[config.mk]
export PLATFORM = ihp-sg13g2
export DESIGN_NAME = priority_arbiter_8_flat
export DESIGN_NICKNAME = d
export VERILOG_FILES = /design/src/rtl/priority_arbiter_8_pkg.sv /design/src/rtl/priority_arbiter_8_if.sv /design/src/rtl/priority_arbiter_8_prio_enc.sv /design/src/rtl/priority_arbiter_8.sv /design/src/flat_wrapper.sv
export SDC_FILE = /design/constraint.sdc
export NUM_CORES = 1
export LEC_CHECK = 0
export ABC_AREA = 1
export BUFFER_PORTS_ARGS = -buffer_cell sg13g2_buf_2
export CAP_MARGIN = 20
export CORE_MARGIN = 18
export CORE_UTILIZATION = 58
export CTS_CLUSTER_SIZE = 8
export DETAILED_ROUTE_END_ITERATION = 12
export MAX_ROUTING_LAYER = Metal4
export PLACE_DENSITY = 0.88
export SETUP_SLACK_MARGIN = 0.15
export SLEW_MARGIN = 20
export SYNTH_ARGS = -nofsm -noshare
export SYNTH_HDL_FRONTEND = slang
export SYNTH_SLANG_ARGS = --single-unit
[constraint.sdc]
create_clock -name clk -period 2.2 [get_ports clk]
set_input_delay 0.11 -clock clk [delete_from_list [all_inputs] [get_ports clk]]
set_output_delay 0.11 -clock clk [all_outputs]
set_load 0.01 [all_outputs]
[src/rtl/priority_arbiter_8_pkg.sv]
// Shared constants for the 8-way arbiter: FSM and mode encodings, requester
// count, and the rotate helper used for round-robin search.
package priority_arbiter_8_pkg;

    localparam int N_REQ = 8;
    localparam int IDX_W = 3;

    typedef logic [0:0] state_t;
    localparam state_t ST_IDLE  = 1'b0;
    localparam state_t ST_GRANT = 1'b1;

    localparam logic MODE_FIXED = 1'b0;
    localparam logic MODE_RR    = 1'b1;

    // Rotate right so that bit k of the result is v[(k + amt) mod 8].
    function automatic logic [N_REQ-1:0] rotr8(input logic [N_REQ-1:0] v,
                                               input logic [IDX_W-1:0] amt);
        logic [2*N_REQ-1:0] dbl;
        dbl = {v, v} >> amt;
        return dbl[N_REQ-1:0];
    endfunction

endpackage

[src/rtl/priority_arbiter_8_if.sv]
// Request/grant bundle between the requesters (master) and the arbiter (slave).
interface priority_arbiter_8_if;

    logic [7:0] req;
    logic       mode;
    logic       done;
    logic [7:0] gnt;
    logic [2:0] gnt_idx;
    logic       gnt_valid;
    logic       timeout;

    modport master (
        output req, mode, done,
        input  gnt, gnt_idx, gnt_valid, timeout
    );

    modport slave (
        input  req, mode, done,
        output gnt, gnt_idx, gnt_valid, timeout
    );

endinterface

[src/rtl/priority_arbiter_8_prio_enc.sv]
// Combinational 8-input priority encoder: index of the highest set bit.
module prio_enc8_v
    import priority_arbiter_8_pkg::*;
(
    input  logic [N_REQ-1:0] vec_i,
    output logic [IDX_W-1:0] idx_o,
    output logic             valid_o
);

    // NOTE: every signal assigned in always_comb gets a default first, so no
    // path leaves it unassigned and no latch is inferred.
    always_comb begin
        idx_o   = '0;
        valid_o = |vec_i;
        for (int i = 0; i < N_REQ; i++) begin
            if (vec_i[i]) idx_o = IDX_W'(i);
        end
    end

endmodule

[src/rtl/priority_arbiter_8.sv]
// Fixed-priority / round-robin arbiter with non-preemptive grants, release on
// done or dropped request, and forced revocation after MAX_HOLD cycles.
module priority_arbiter_8
    import priority_arbiter_8_pkg::*;
#(
    parameter int MAX_HOLD = 16
) (
    input logic                 clk,
    input logic                 rst,
    priority_arbiter_8_if.slave bus
);

    localparam int CNT_W = (MAX_HOLD > 1) ? $clog2(MAX_HOLD) : 1;
    localparam logic [CNT_W-1:0] HOLD_LAST = CNT_W'(MAX_HOLD - 1);

    state_t             state_q, state_d;
    logic [CNT_W-1:0]   cnt_q, cnt_d;
    logic [N_REQ-1:0]   gnt_q, gnt_d;
    logic [IDX_W-1:0]   idx_q, idx_d;
    logic [IDX_W-1:0]   last_q, last_d;
    logic               timeout_q, timeout_d;

    logic [IDX_W-1:0]   rot_amt;
    logic [N_REQ-1:0]   rot_req;
    logic [IDX_W-1:0]   enc_idx;
    logic               enc_valid;
    logic [IDX_W-1:0]   win_idx;
    logic               rel_now;
    logic               at_limit;

    // Round-robin: rotate so last-1 lands on bit 7, encode, rotate back (mod 8).
    assign rot_amt = (bus.mode == MODE_RR) ? last_q : '0;
    assign rot_req = rotr8(bus.req, rot_amt);
    assign win_idx = enc_idx + rot_amt;

    prio_enc8_v u_enc (
        .vec_i   (rot_req),
        .idx_o   (enc_idx),
        .valid_o (enc_valid)
    );

    assign rel_now  = bus.done | ~bus.req[idx_q];
    assign at_limit = (cnt_q == HOLD_LAST);

    always_comb begin
        state_d   = state_q;
        cnt_d     = cnt_q;
        gnt_d     = gnt_q;
        idx_d     = idx_q;
        last_d    = last_q;
        timeout_d = 1'b0;
        case (state_q)
            ST_IDLE: begin
                if (enc_valid) begin
                    state_d = ST_GRANT;
                    cnt_d   = '0;
                    gnt_d   = N_REQ'(1) << win_idx;
                    idx_d   = win_idx;
                end
            end
            ST_GRANT: begin
                if (rel_now || at_limit) begin
                    state_d   = ST_IDLE;
                    cnt_d     = '0;
                    gnt_d     = '0;
                    idx_d     = '0;
                    last_d    = idx_q;
                    timeout_d = at_limit & ~rel_now;
                end else begin
                    cnt_d = cnt_q + CNT_W'(1);
                end
            end
            default: begin
                state_d = ST_IDLE;
                cnt_d   = '0;
                gnt_d   = '0;
                idx_d   = '0;
            end
        endcase
    end

    // NOTE: sequential state uses non-blocking assignments so every register
    // samples the pre-edge values, independent of statement order.
    always_ff @(posedge clk) begin
        if (rst) begin
            state_q   <= ST_IDLE;
            cnt_q     <= '0;
            gnt_q     <= '0;
            idx_q     <= '0;
            last_q    <= '0;
            timeout_q <= 1'b0;
        end else begin
            state_q   <= state_d;
            cnt_q     <= cnt_d;
            gnt_q     <= gnt_d;
            idx_q     <= idx_d;
            last_q    <= last_d;
            timeout_q <= timeout_d;
        end
    end

    assign bus.gnt       = gnt_q;
    assign bus.gnt_idx   = idx_q;
    assign bus.gnt_valid = (state_q == ST_GRANT);
    assign bus.timeout   = timeout_q;

endmodule

[src/flat_wrapper.sv]
// flat-port wrapper written by rule: the top's interface ports become plain ports
module priority_arbiter_8_flat import priority_arbiter_8_pkg::*;
#(
    parameter int MAX_HOLD = 16
)
  (clk, rst, bus_req, bus_mode, bus_done, bus_gnt, bus_gnt_idx, bus_gnt_valid, bus_timeout);
  priority_arbiter_8_if bus_i ();
  input logic clk;
  input logic rst;
  input wire logic [$bits(bus_i.req)-1:0] bus_req;
  input wire logic [$bits(bus_i.mode)-1:0] bus_mode;
  input wire logic [$bits(bus_i.done)-1:0] bus_done;
  output wire logic [$bits(bus_i.gnt)-1:0] bus_gnt;
  output wire logic [$bits(bus_i.gnt_idx)-1:0] bus_gnt_idx;
  output wire logic [$bits(bus_i.gnt_valid)-1:0] bus_gnt_valid;
  output wire logic [$bits(bus_i.timeout)-1:0] bus_timeout;
  assign bus_i.req = bus_req;
  assign bus_i.mode = bus_mode;
  assign bus_i.done = bus_done;
  assign bus_gnt = bus_i.gnt;
  assign bus_gnt_idx = bus_i.gnt_idx;
  assign bus_gnt_valid = bus_i.gnt_valid;
  assign bus_timeout = bus_i.timeout;
  priority_arbiter_8 #(.MAX_HOLD(MAX_HOLD)) u_core (.clk(clk), .rst(rst), .bus(bus_i));
endmodule
==> results of run 1 <==
==> Yosys cell counts, drive strengths merged <==
| library cell | number |
|---|---|
| a21oi | 11 |
| and2 | 3 |
| and3 | 1 |
| buf | 2 |
| dfrbpq | 20 |
| inv | 26 |
| nand2 | 90 |
| nand2b | 3 |
| nand3 | 29 |
| nor2 | 15 |
| nor2b | 5 |
| nor3 | 4 |
| nor4 | 1 |
| o21ai | 14 |
| tiehi | 1 |
| xnor2 | 2 |
==> stage by stage <==
stage | worst slack [ns] | instances | util
CTS | 0.286 | 278 | 0.711
global route | 0.182 | 280 | 0.716
global placement | 0.361 | 273 | 0.700
finish | 0.398 | 280 | 0.716
detailed placement | 0.310 | 273 | 0.700
floorplan | 0.682 | 246 | -
==> registers in the layout, indices dropped and copies added, names as in the netlist <==
register / cells
u_core.bus.gnt: 8
u_core.cnt_q: 4
u_core.bus.gnt_idx: 3
u_core.last_q: 3
u_core.bus.gnt_valid: 1
u_core.bus.timeout: 1
==> report_power, final <==
group	internal (mW)	switching [mW]	total, mW
registers	0.537	0.0188	0.556
clock network	0.0451	0.0698	0.115
logic	0.0984	0.164	0.263
total	0.681	0.253	0.934
==> final timing paths <==
kind	depth (start not counted)	slack, ns	start	endpoint
setup / recovery	16	0.40	u_core.last_q[0]	u_core.bus.gnt[6]
hold / removal	2	0.07	rst	u_core.bus.gnt_valid
setup reg to reg	16	0.40	u_core.last_q[0]	u_core.bus.gnt[6]
hold reg to reg	2	0.30	u_core.bus.gnt[7]	u_core.bus.gnt[7]
==> final cells by class <==
type	instances	area, um2	share of cell area
inverter	26	163	0.0521
clock buffer	5	45.4	0.0145
multi-input combinational	178	1530	0.488
tie	20	145	0.0463
timing repair buffer	31	270	0.0862
sequential	20	982	0.313
==> cell usage in the layout, fill, tap and decap left out, types with 5 or more instances in the layout <==
master / Yosys / routed
inv_1: 22 / 22
a21oi_1: 11 / 11
tiehi: 1 / 20
o21ai_1: 14 / 14
nand2_2: 11 / 11
buf_1: 0 / 6
nand3_1: 29 / 29
nand2_1: 79 / 79
buf_2: 0 / 30
dfrbpq_1: 20 / 19
nor2_2: 4 / 5
nor2_1: 11 / 10
==> cells by family after synthesis <==
kind of cell,share of synthesized area
xor+xnor,0.0106
compound gates,0.0829
other cells,0.00265
simple gates,0.464
flops,0.358
buf+inv,0.0816
==> timing repair <==
| item | CTS | global route |
|---|---|---|
| gates resized for setup | 0 | 3 |
| endpoints found under the setup margin | 0 | 8 |
| setup buffers | 0 | 2 |
==> per-layer routing <==
layer   routed length [um]  track usage  vias to the layer above
Metal1                   -            -                      826
Metal2                2480        0.164                      609
Metal3                2110        0.111                       33
Metal4                 169            0                        0
Metal5                   0            -                        -
==> run summary, run 1 <==
### Status
- **outcome** finished clean

### Worst setup path
- **most repeated library cell on the critical path** nand2_1
- **category of cells accounting for the largest share of critical-path delay** simple AND/OR/NAND/NOR gates
- **type of the worst setup path** register to register
- **worst-path maximum fanout** 7
- **CP max-delay cell** dfrbpq_2
- **type of element capturing the critical path** register
- **data required time of the critical path** 2.27 ns
- **delay of the slowest cell on the worst path** 0.24 ns
- **Worst EP arrival** 1.87 ns
- **critical path, cell by cell** nand2_2 > buf_1 > nand2_1 > nand3_1 > and2_1 > o21ai_1 > nor2_2 > nand2_2 > nand2_1 > nand2_2 > nand3_1 > nand2_1 > nand2_1 > nand2_2 > nand2_1 > nand2_1
- **Critical Path Start Type** register
- **number of buffers and inverters on the critical path** 1

### Synth
- **synthesized area per cell** 12.1 um2
- **share of the yosys chip area belonging to registers** 0.358
- **gate count of the mapped netlist** 227
- **Yosys top cell area share** 0.358
- **number of synthesized register bits** 20
- **post-synth cell types** 23
- **Synth Cell Area** 2740 um2
- **dominant cell type by area after synthesis** dfrbpq_1
- **yosys warns** 1
- **top cells by area in the synthesized netlist** dfrbpq_1, nand2_1, nand3_1, o21ai_1, inv_1

### Timing
- **share of the clock period used by the worst path after layout** 0.819
- **Worst Clk Skew** 0.00359 ns
- **number of hold violations in the final report** 0
- **Slew Limit Fails** 0
- **final setup violation count** 0
- **slew of the pin with the lowest slew margin** 0.270 ns
- **top achievable clock speed** 555 MHz
- **Post-Route Setup TNS** 0 ns
- **clock period minus worst slack** 1.80 ns
- **relative max-transition margin** 0.892
- **setup repair after global routing missed its margin** false
- **pins over their fanout limit** 0
- **final hold slack** 0.0687 ns

### CTS
- **# H-tree levels** 2
- **cts hold-fix bufs** 0
- **CTS tree** done
- **cell at the root of the clock tree** buf_2
- **Clock transition at path regs** 0.06 ns
- **Clk Latency, worst-skew pair** 0.19 ns
- **total clock buffers created by CTS** 5
- **maximum buffer depth of the clock tree** 2
- **number of sinks on the clock net** 20

### Final layout
- **antenna diode count** 0
- **# fillers** 234
- **final net count** 294
- **share of final-layout standard cells stronger than drive strength 1** 0.200
- **final design instance area without fill** 3140 um2
- **area delta synth->final** 14.6%

### Route
- **number of search-and-repair iterations in the first detailed-routing pass** 4
- **final wirelength** 4760 um
- **routed via count** 1468
- **DRC errors left** 0
- **DRT antenna net count** 0
- **Initial DRC Count** 80
- **per-cell routed wire length** 17.0 um
- **per-cell via count in the routed design** 5.24

### Power
- **areal power density over the cells** 298 nW/um2
- **VDD IR max** 3.57 mV
- **leakage dissipation** 90.7 nW
- **Power Total** 0.934 mW

### Global route
- **number of antenna violations at the first check in global routing** 0
- **wire length of the first global-routing pass** 8270 um
- **maximum number of pins on one net before global-route repair** 9
- **via count of the first global-routing pass** 1481
- **global routing usage summed across all routing layers** 0.0937
- **GRT Residual Overflow** 0

### Floorplanning
- **I/O pin total** 25
- **Initial Utilization** 0.625
- **number of placement rows** 17
- **total die area** 11000 um2
- **TAP cells** 0
- **placeable core area** 4380 um2
- **Die Height** 105 um
- **horizontal extent of the die** 105 um

### Placement
- **HPWL Detailed** 4010 um
- **post-placement cell area** 3070 um2
- **count of input and output buffers** 24
- **global placer's final weighted congestion** 0.570

### Worst hold path
- **worst min-delay path category** primary input to register

### Run
- **max-cap violation count** 0

(Power assumes the default switching activity.)
==> run 2: changes to the inputs <==
--- a/config.mk
+++ b/config.mk
@@ -5,11 +5,11 @@
 export SDC_FILE = /design/constraint.sdc
 export NUM_CORES = 1
 export LEC_CHECK = 0
-export ABC_AREA = 1
+export ABC_AREA = 0
 export BUFFER_PORTS_ARGS = -buffer_cell sg13g2_buf_2
 export CAP_MARGIN = 20
 export CORE_MARGIN = 18
-export CORE_UTILIZATION = 58
+export CORE_UTILIZATION = 59
 export CTS_CLUSTER_SIZE = 8
 export DETAILED_ROUTE_END_ITERATION = 12
 export MAX_ROUTING_LAYER = Metal4
==> constraint.sdc (replaced) <==
create_clock -name clk -period 1.7 [get_ports clk]
set_input_delay 0.085 -clock clk [delete_from_list [all_inputs] [get_ports clk]]
set_output_delay 0.085 -clock clk [all_outputs]
set_load 0.01 [all_outputs]
==> run summary, run 2 <==
### Status
- **outcome** complete, but fails checks
- **violations in the final reports** negative setup slack

### Final layout
- **antenna diode count** 0, unchanged
- **most frequent standard cell in the layout excluding fill and tap cells** buf_2
- **area occupied by registers** 983 um2, +0.18%
- **share of final-layout standard cells stronger than drive strength 1** 0.252, +0.0518
- **# fillers** 195, -17%
- **max reg flops** 8, unchanged
- **area taken by multi-input logic gates** 1930 um2, +26%
- **area delta synth->final** 25.5%
- **most frequent cells in the layout** buf_2, buf_1, tiehi
- **final net count** 296, +0.68%

### Worst setup path
- **data required time of the critical path** 1.76 ns, -0.51 ns
- **delay of the slowest cell on the worst path** 0.24 ns, about the same
- **Worst EP arrival** 1.79 ns, -0.08 ns
- **type of the worst setup path** register to register
- **category of cells accounting for the largest share of critical-path delay** simple AND/OR/NAND/NOR gates
- **worst-path maximum fanout** 8, +1
- **number of buffers and inverters on the critical path** 3, +2
- **CP max-delay cell** dfrbpq_2
- **critical path, cell by cell** buf_8 > mux2_2 > nand2_2 > nand4_1 > o21ai_1 > o21ai_1 > buf_2 > or3_1 > a21oi_2 > buf_8 > nand2_1 > o21ai_1
- **most repeated library cell on the critical path** o21ai_1
- **type of element capturing the critical path** register
- **Critical Path Start Type** register

### Timing
- **number of hold violations in the final report** 0, unchanged
- **top achievable clock speed** 577 MHz, +4.0%
- **Slew Limit Fails** 0, unchanged
- **setup repair after global routing missed its margin** true
- **pins over their fanout limit** 0, unchanged
- **final setup margin** -0.0326 ns, -0.430 ns
- **share of the clock period used by the worst path after layout** 1.02, +0.200
- **final hold slack** 0.0729 ns, +0.00418 ns
- **final setup violation count** 12, +12
- **Worst Clk Skew** 0.0115 ns, +0.00794 ns
- **slew of the pin with the lowest slew margin** 0.240 ns, -0.0299 ns
- **relative max-transition margin** 0.904, +0.0119
- **clock period minus worst slack** 1.73 ns, -0.0697 ns

### Synth
- **Yosys top cell area share** 0.322, -0.0363
- **synthesized area per cell** 15.3 um2, +27%
- **Top FF cell, synth** dfrbpq_1
- **gate count of the mapped netlist** 199, -12%
- **yosys warns** 1, unchanged
- **dominant cell type by area after synthesis** dfrbpq_1
- **share of the yosys chip area belonging to registers** 0.322, -0.0363
- **number of synthesized register bits** 20, unchanged
- **Synth Cell Area** 3040 um2, +11%
- **post-synth cell types** 35, +52%
- **most instantiated library cell after synthesis** dfrbpq_1
- **top cells by area in the synthesized netlist** dfrbpq_1, mux2_1, mux4_1, o21ai_1, nand2_1
- **ranking of synthesized cells by instance count** dfrbpq_1, nand2_1, o21ai_1

### Placement
- **count of input and output buffers** 24, unchanged
- **HPWL Detailed** 4720 um, +18%
- **pre-CTS setup slack** -0.126 ns, -0.436 ns
- **global placer's final weighted congestion** 0.586, +2.8%

### CTS
- **cts hold-fix bufs** 0, unchanged
- **total clock buffers created by CTS** 5, unchanged
- **Clk Latency, worst-skew pair** 0.20 ns, about the same
- **cell at the root of the clock tree** buf_4
- **# H-tree levels** 2, unchanged
- **maximum buffer depth of the clock tree** 2, unchanged
- **number of sinks on the clock net** 20, unchanged
- **Clock transition at path regs** 0.05 ns, about the same
- **CTS tree** done

### Floorplanning
- **horizontal extent of the die** 108 um, +3.0%
- **number of placement rows** 18, +1
- **Die Height** 108 um, +3.0%
- **Initial Utilization** 0.626, +0.000963
- **total die area** 11600 um2, +6.1%
- **TAP cells** 0, unchanged
- **I/O pin total** 25, unchanged
- **placeable core area** 4870 um2, +11%

### Run
- **max-cap violation count** 0, unchanged

### Power
- **switching pwr** 0.284 mW, +12%
- **share of total power consumed by net switching** 0.231, -0.0397
- **internal power of the cells** 0.944 mW, +39%
- **Sequential Power Share** 0.568, -0.027
- **clock power share** 0.175, +0.052
- **VDD IR max** 4.15 mV, +16%
- **combinational fraction of design power** 0.257, -0.024
- **leakage dissipation** 93.4 nW, +2.9%
- **areal power density over the cells** 321 nW/um2, +7.8%

### Route
- **final wirelength** 6640 um, +39%
- **DRT antenna net count** 0, unchanged
- **number of search-and-repair iterations in the first detailed-routing pass** 4, unchanged
- **per-cell routed wire length** 23.5 um, +38%
- **per-cell via count in the routed design** 6.28, +20%
- **routed via count** 1770, +21%
- **Initial DRC Count** 149, +86%
- **DRC errors left** 0, unchanged

### Global route
- **via count of the first global-routing pass** 1746, +18%
- **maximum number of pins on one net before global-route repair** 9, unchanged
- **number of antenna violations at the first check in global routing** 0, unchanged
- **GRT Residual Overflow** 0, unchanged
- **global routing usage summed across all routing layers** 0.118, +0.0244
- **wire length of the first global-routing pass** 10800 um, +31%

### Worst hold path
- **worst min-delay path category** primary input to register

[run 2: kinds of logic (layout without fill, tap and decap cells)]
logic type / count (synthesis) / in the layout / synth area share
AOI/OAI and AO/OA: 34 / 34 / 0.118
buffers and inverters: 16 / 80 / 0.0584
xor gates and xnor gates: 8 / 8 / 0.0381
other: 1 / 20 / 0.00238
DFF: 20 / 20 / 0.322
and+or+nand+nor: 101 / 101 / 0.315
muxes: 19 / 19 / 0.146
[run 2: per-layer routing]
metal   vias up  global-route usage  routed length (um)
Metal1      876                   -                   -
Metal2      778               0.231                3430
Metal3      116               0.118                2600
Metal4        0             0.00466                 611
Metal5        -                   -                   0
[run 2: what timing repair did]
item                                   4_1_cts  5_1_grt
pin swaps                                   18       21
setup buffers                               17        2
endpoints found under the hold margin        0        0
setup endpoints to repair                   16       16
resized for setup                           13       10
gates cloned                                 0        0
[run 2: power by group through the flow]
stage	Clock [mW]	Combinational, mW	Sequential [mW]
after floorplan	0	0.198	0.701
after global placement	0	0.269	0.702
after detailed placement	0	0.274	0.702
after CTS	0.220	0.300	0.696
after global routing	0.236	0.345	0.700
final	0.215	0.316	0.697
[run 2: layout make-up]
cell class / instances / share of cell area
clock buffers: 5 / 0.0190
inverters: 8 / 0.0114
tie cells: 20 / 0.0380
flip-flops and latches: 20 / 0.257
multi-input cells: 162 / 0.504
repair buffers: 67 / 0.170
[run 2: per-stage QoR]
stage          instance area [um2]  power, mW  instances  utilization  setup TNS [ns]
3_5_place_dp                  3490      0.976        258        0.717          -0.950
6_report                      3820       1.23        282        0.785          -0.229
4_1_cts                       3770       1.22        280        0.774               0
3_3_place_gp                  3490      0.971        258        0.717          -0.181
2_1_floorplan                 3190      0.898        218            -               0
5_1_grt                       3820       1.28        282        0.785           -2.11
[run 2: path summary, 6_finish.rpt]
check	endpoint	from	slack (ns)	cells after the start
worst min-delay path	u_core.last_q[2]	rst	0.07	2
worst max register to register	u_core.bus.gnt[4]	u_core.last_q[0]	-0.03	12
worst min register to register	u_core.bus.gnt[1]	u_core.bus.gnt[1]	0.29	2
worst max-delay path	u_core.bus.gnt[4]	u_core.last_q[0]	-0.03	12
==> run 3: changes to the inputs <==
--- a/config.mk
+++ b/config.mk
@@ -13,7 +13,7 @@
 export CTS_CLUSTER_SIZE = 8
 export DETAILED_ROUTE_END_ITERATION = 12
 export MAX_ROUTING_LAYER = Metal4
-export PLACE_DENSITY = 0.88
+export PLACE_DENSITY = 0.82
 export SETUP_SLACK_MARGIN = 0.15
 export SLEW_MARGIN = 20
 export SYNTH_ARGS = -nofsm -noshare
==> run summary, run 3 (synthesized netlist as in run 2, its figures left out) <==
### Timing
- **share of the clock period used by the worst path after layout** 1.03, +0.0148
- **pins over their fanout limit** 0, unchanged
- **setup repair after global routing missed its margin** true
- **final setup violation count** 12, unchanged
- **Slew Limit Fails** 0, unchanged
- **relative max-transition margin** 0.903, -0.00103
- **final hold slack** 0.0930 ns, +0.0201 ns
- **clock period minus worst slack** 1.76 ns, +0.0251 ns
- **number of hold violations in the final report** 0, unchanged
- **top achievable clock speed** 569 MHz, -1.4%
- **slew of the pin with the lowest slew margin** 0.243 ns, +0.00258 ns
- **Worst Clk Skew** 0.00437 ns, -0.00716 ns
- **final setup margin** -0.0577 ns, -0.0251 ns

### Worst setup path
- **critical path launch point** u_core.last_q[0]
- **endpoint of the worst setup timing path** u_core.bus.gnt[1]
- **worst-path maximum fanout** 7, -1
- **Critical Path Start Type** register
- **number of buffers and inverters on the critical path** 2, -1
- **category of cells accounting for the largest share of critical-path delay** simple AND/OR/NAND/NOR gates
- **CP max-delay cell** dfrbpq_2
- **instance count on the critical path** 11, -1
- **Critical R2R Launch** u_core.last_q[0]
- **Worst EP arrival** 1.81 ns, +0.02 ns
- **type of element capturing the critical path** register
- **setup slack, reg-to-reg** -0.06 ns, -0.03 ns
- **data required time of the critical path** 1.75 ns, about the same
- **critical path, cell by cell** buf_1 > buf_8 > and3_1 > a221oi_1 > nor3_1 > a221oi_1 > o21ai_1 > a21oi_2 > nor4_2 > nand2b_1 > o21ai_1
- **worst reg2reg path depth** 11, -1
- **type of the worst setup path** register to register
- **worst reg2reg endpoint** u_core.bus.gnt[1]
- **delay of the slowest cell on the worst path** 0.22 ns, -0.02 ns

### CTS
- **CTS tree** done
- **Clk Latency, worst-skew pair** 0.19 ns, about the same
- **number of sinks on the clock net** 20, unchanged
- **maximum buffer depth of the clock tree** 2, unchanged
- **total clock buffers created by CTS** 5, unchanged
- **cts hold-fix bufs** 0, unchanged
- **cell at the root of the clock tree** buf_4
- **Clock transition at path regs** 0.04 ns, about the same
- **# H-tree levels** 2, unchanged

### Final layout
- **share of final-layout standard cells stronger than drive strength 1** 0.257, +0.00547
- **max reg flops** 8, unchanged
- **area delta synth->final** 23.8%
- **antenna diode count** 0, unchanged
- **most frequent standard cell in the layout excluding fill and tap cells** buf_2
- **final net count** 290, -2.0%
- **post-route non-filler standard cell count** 276, -2.1%
- **# fillers** 204, +4.6%
- **most frequent cells in the layout** buf_2, buf_1, tiehi

### Placement
- **cell total after placement** 259, +0.39%
- **HPWL Detailed** 4850 um, +2.8%
- **count of input and output buffers** 24, unchanged
- **global placer's final weighted congestion** 0.575, -1.8%

### Floorplanning
- **I/O pin total** 25, unchanged
- **horizontal extent of the die** 108 um, unchanged
- **Die Height** 108 um, unchanged
- **number of placement rows** 18, unchanged
- **total die area** 11600 um2, unchanged
- **Initial Utilization** 0.626, unchanged
- **placeable core area** 4870 um2, unchanged
- **TAP cells** 0, unchanged

### Status
- **violations in the final reports** negative setup slack
- **outcome** complete, but fails checks

### Power
- **combinational fraction of design power** 0.254, -0.003
- **leakage dissipation** 94.5 nW, +1.3%
- **share of total power consumed by net switching** 0.228, -0.00324
- **VDD IR max** 2.75 mV, -34%
- **areal power density over the cells** 323 nW/um2, +0.45%
- **switching pwr** 0.277 mW, -2.3%
- **internal power of the cells** 0.939 mW, -0.52%
- **Power Total** 1.22 mW, -0.93%
- **clock power share** 0.173, -0.002
- **Sequential Power Share** 0.573, +0.005

### Route
- **routed via count** 1696, -4.2%
- **DRC errors left** 0, unchanged
- **Initial DRC Count** 155, +4.0%
- **per-cell routed wire length** 23.5 um, -0.32%
- **per-cell via count in the routed design** 6.14, -2.1%
- **DRT antenna net count** 0, unchanged
- **final wirelength** 6480 um, -2.4%
- **number of search-and-repair iterations in the first detailed-routing pass** 4, unchanged

### Global route
- **GRT Residual Overflow** 0, unchanged
- **maximum number of pins on one net before global-route repair** 9, unchanged
- **global routing usage summed across all routing layers** 0.113, -0.00499
- **number of antenna violations at the first check in global routing** 0, unchanged
- **via count of the first global-routing pass** 1683, -3.6%
- **wire length of the first global-routing pass** 10300 um, -4.5%

### Worst hold path
- **worst min-delay path category** primary input to register

### Run
- **max-cap violation count** 0, unchanged

-- run 3: cell types whose count changed in the layout (fill, tap and decap cells not counted), sizes merged --
cell  change
buf       -6
-- run 3: repair_timing --
item	CTS	global route
pin swaps	14	14
setup buffers	9	3
resized for setup	17	9
setup endpoints to repair	16	16
-- run 3: metal layers --
metal   part of all wire  GRT usage  vias up  wire length (um)
Metal1                 -          -      861                 -
Metal2              0.53      0.208      756              3450
Metal3              0.42      0.125       79              2710
Metal4             0.050    0.00296        0               322
Metal5                 0          -        -                 0
-- run 3: worst min path at each step --
stage,startpoint,to,slack (ns),cells after the start
finish,rst,u_core.last_q[0],0.09,2
global route,rst,u_core.last_q[2],0.09,2
CTS,rst,u_core.last_q[0],0.09,2
detailed placement,u_core.bus.gnt[7],u_core.bus.gnt[7],0.28,2
global placement,u_core.bus.gnt[0],u_core.bus.gnt[0],0.28,2
floorplan,rst,u_core.last_q[0],0.14,1
-- run 3: power by group through the flow --
stage	logic (mW)	clock network [mW]	registers (mW)
finish	0.309	0.210	0.697
global route	0.337	0.230	0.699
CTS	0.291	0.214	0.697
detailed placement	0.277	0	0.702
global placement	0.275	0	0.701
floorplan	0.198	0	0.701
-- run 3: layout make-up --
type,count,area (um2),share of cell area
Multi-Input combinational cell,162,1930,0.512
Sequential cell,20,983,0.261
Timing Repair Buffer,61,595,0.158
Tie cell,20,145,0.0385
Clock buffer,5,72.6,0.0193
Inverter,8,43.5,0.0116
-- run 3: stage by stage --
stage | instance area, um2 | setup WS (ns) | utilization | TNS (ns)
2_1_floorplan | 3190 | 0.124 | - | 0
3_3_place_gp | 3480 | 0.0102 | 0.716 | 0
3_5_place_dp | 3480 | -0.0358 | 0.716 | -0.165
4_1_cts | 3690 | 0.0228 | 0.758 | 0
5_1_grt | 3770 | -0.182 | 0.774 | -2.30
6_report | 3770 | -0.0577 | 0.774 | -0.340
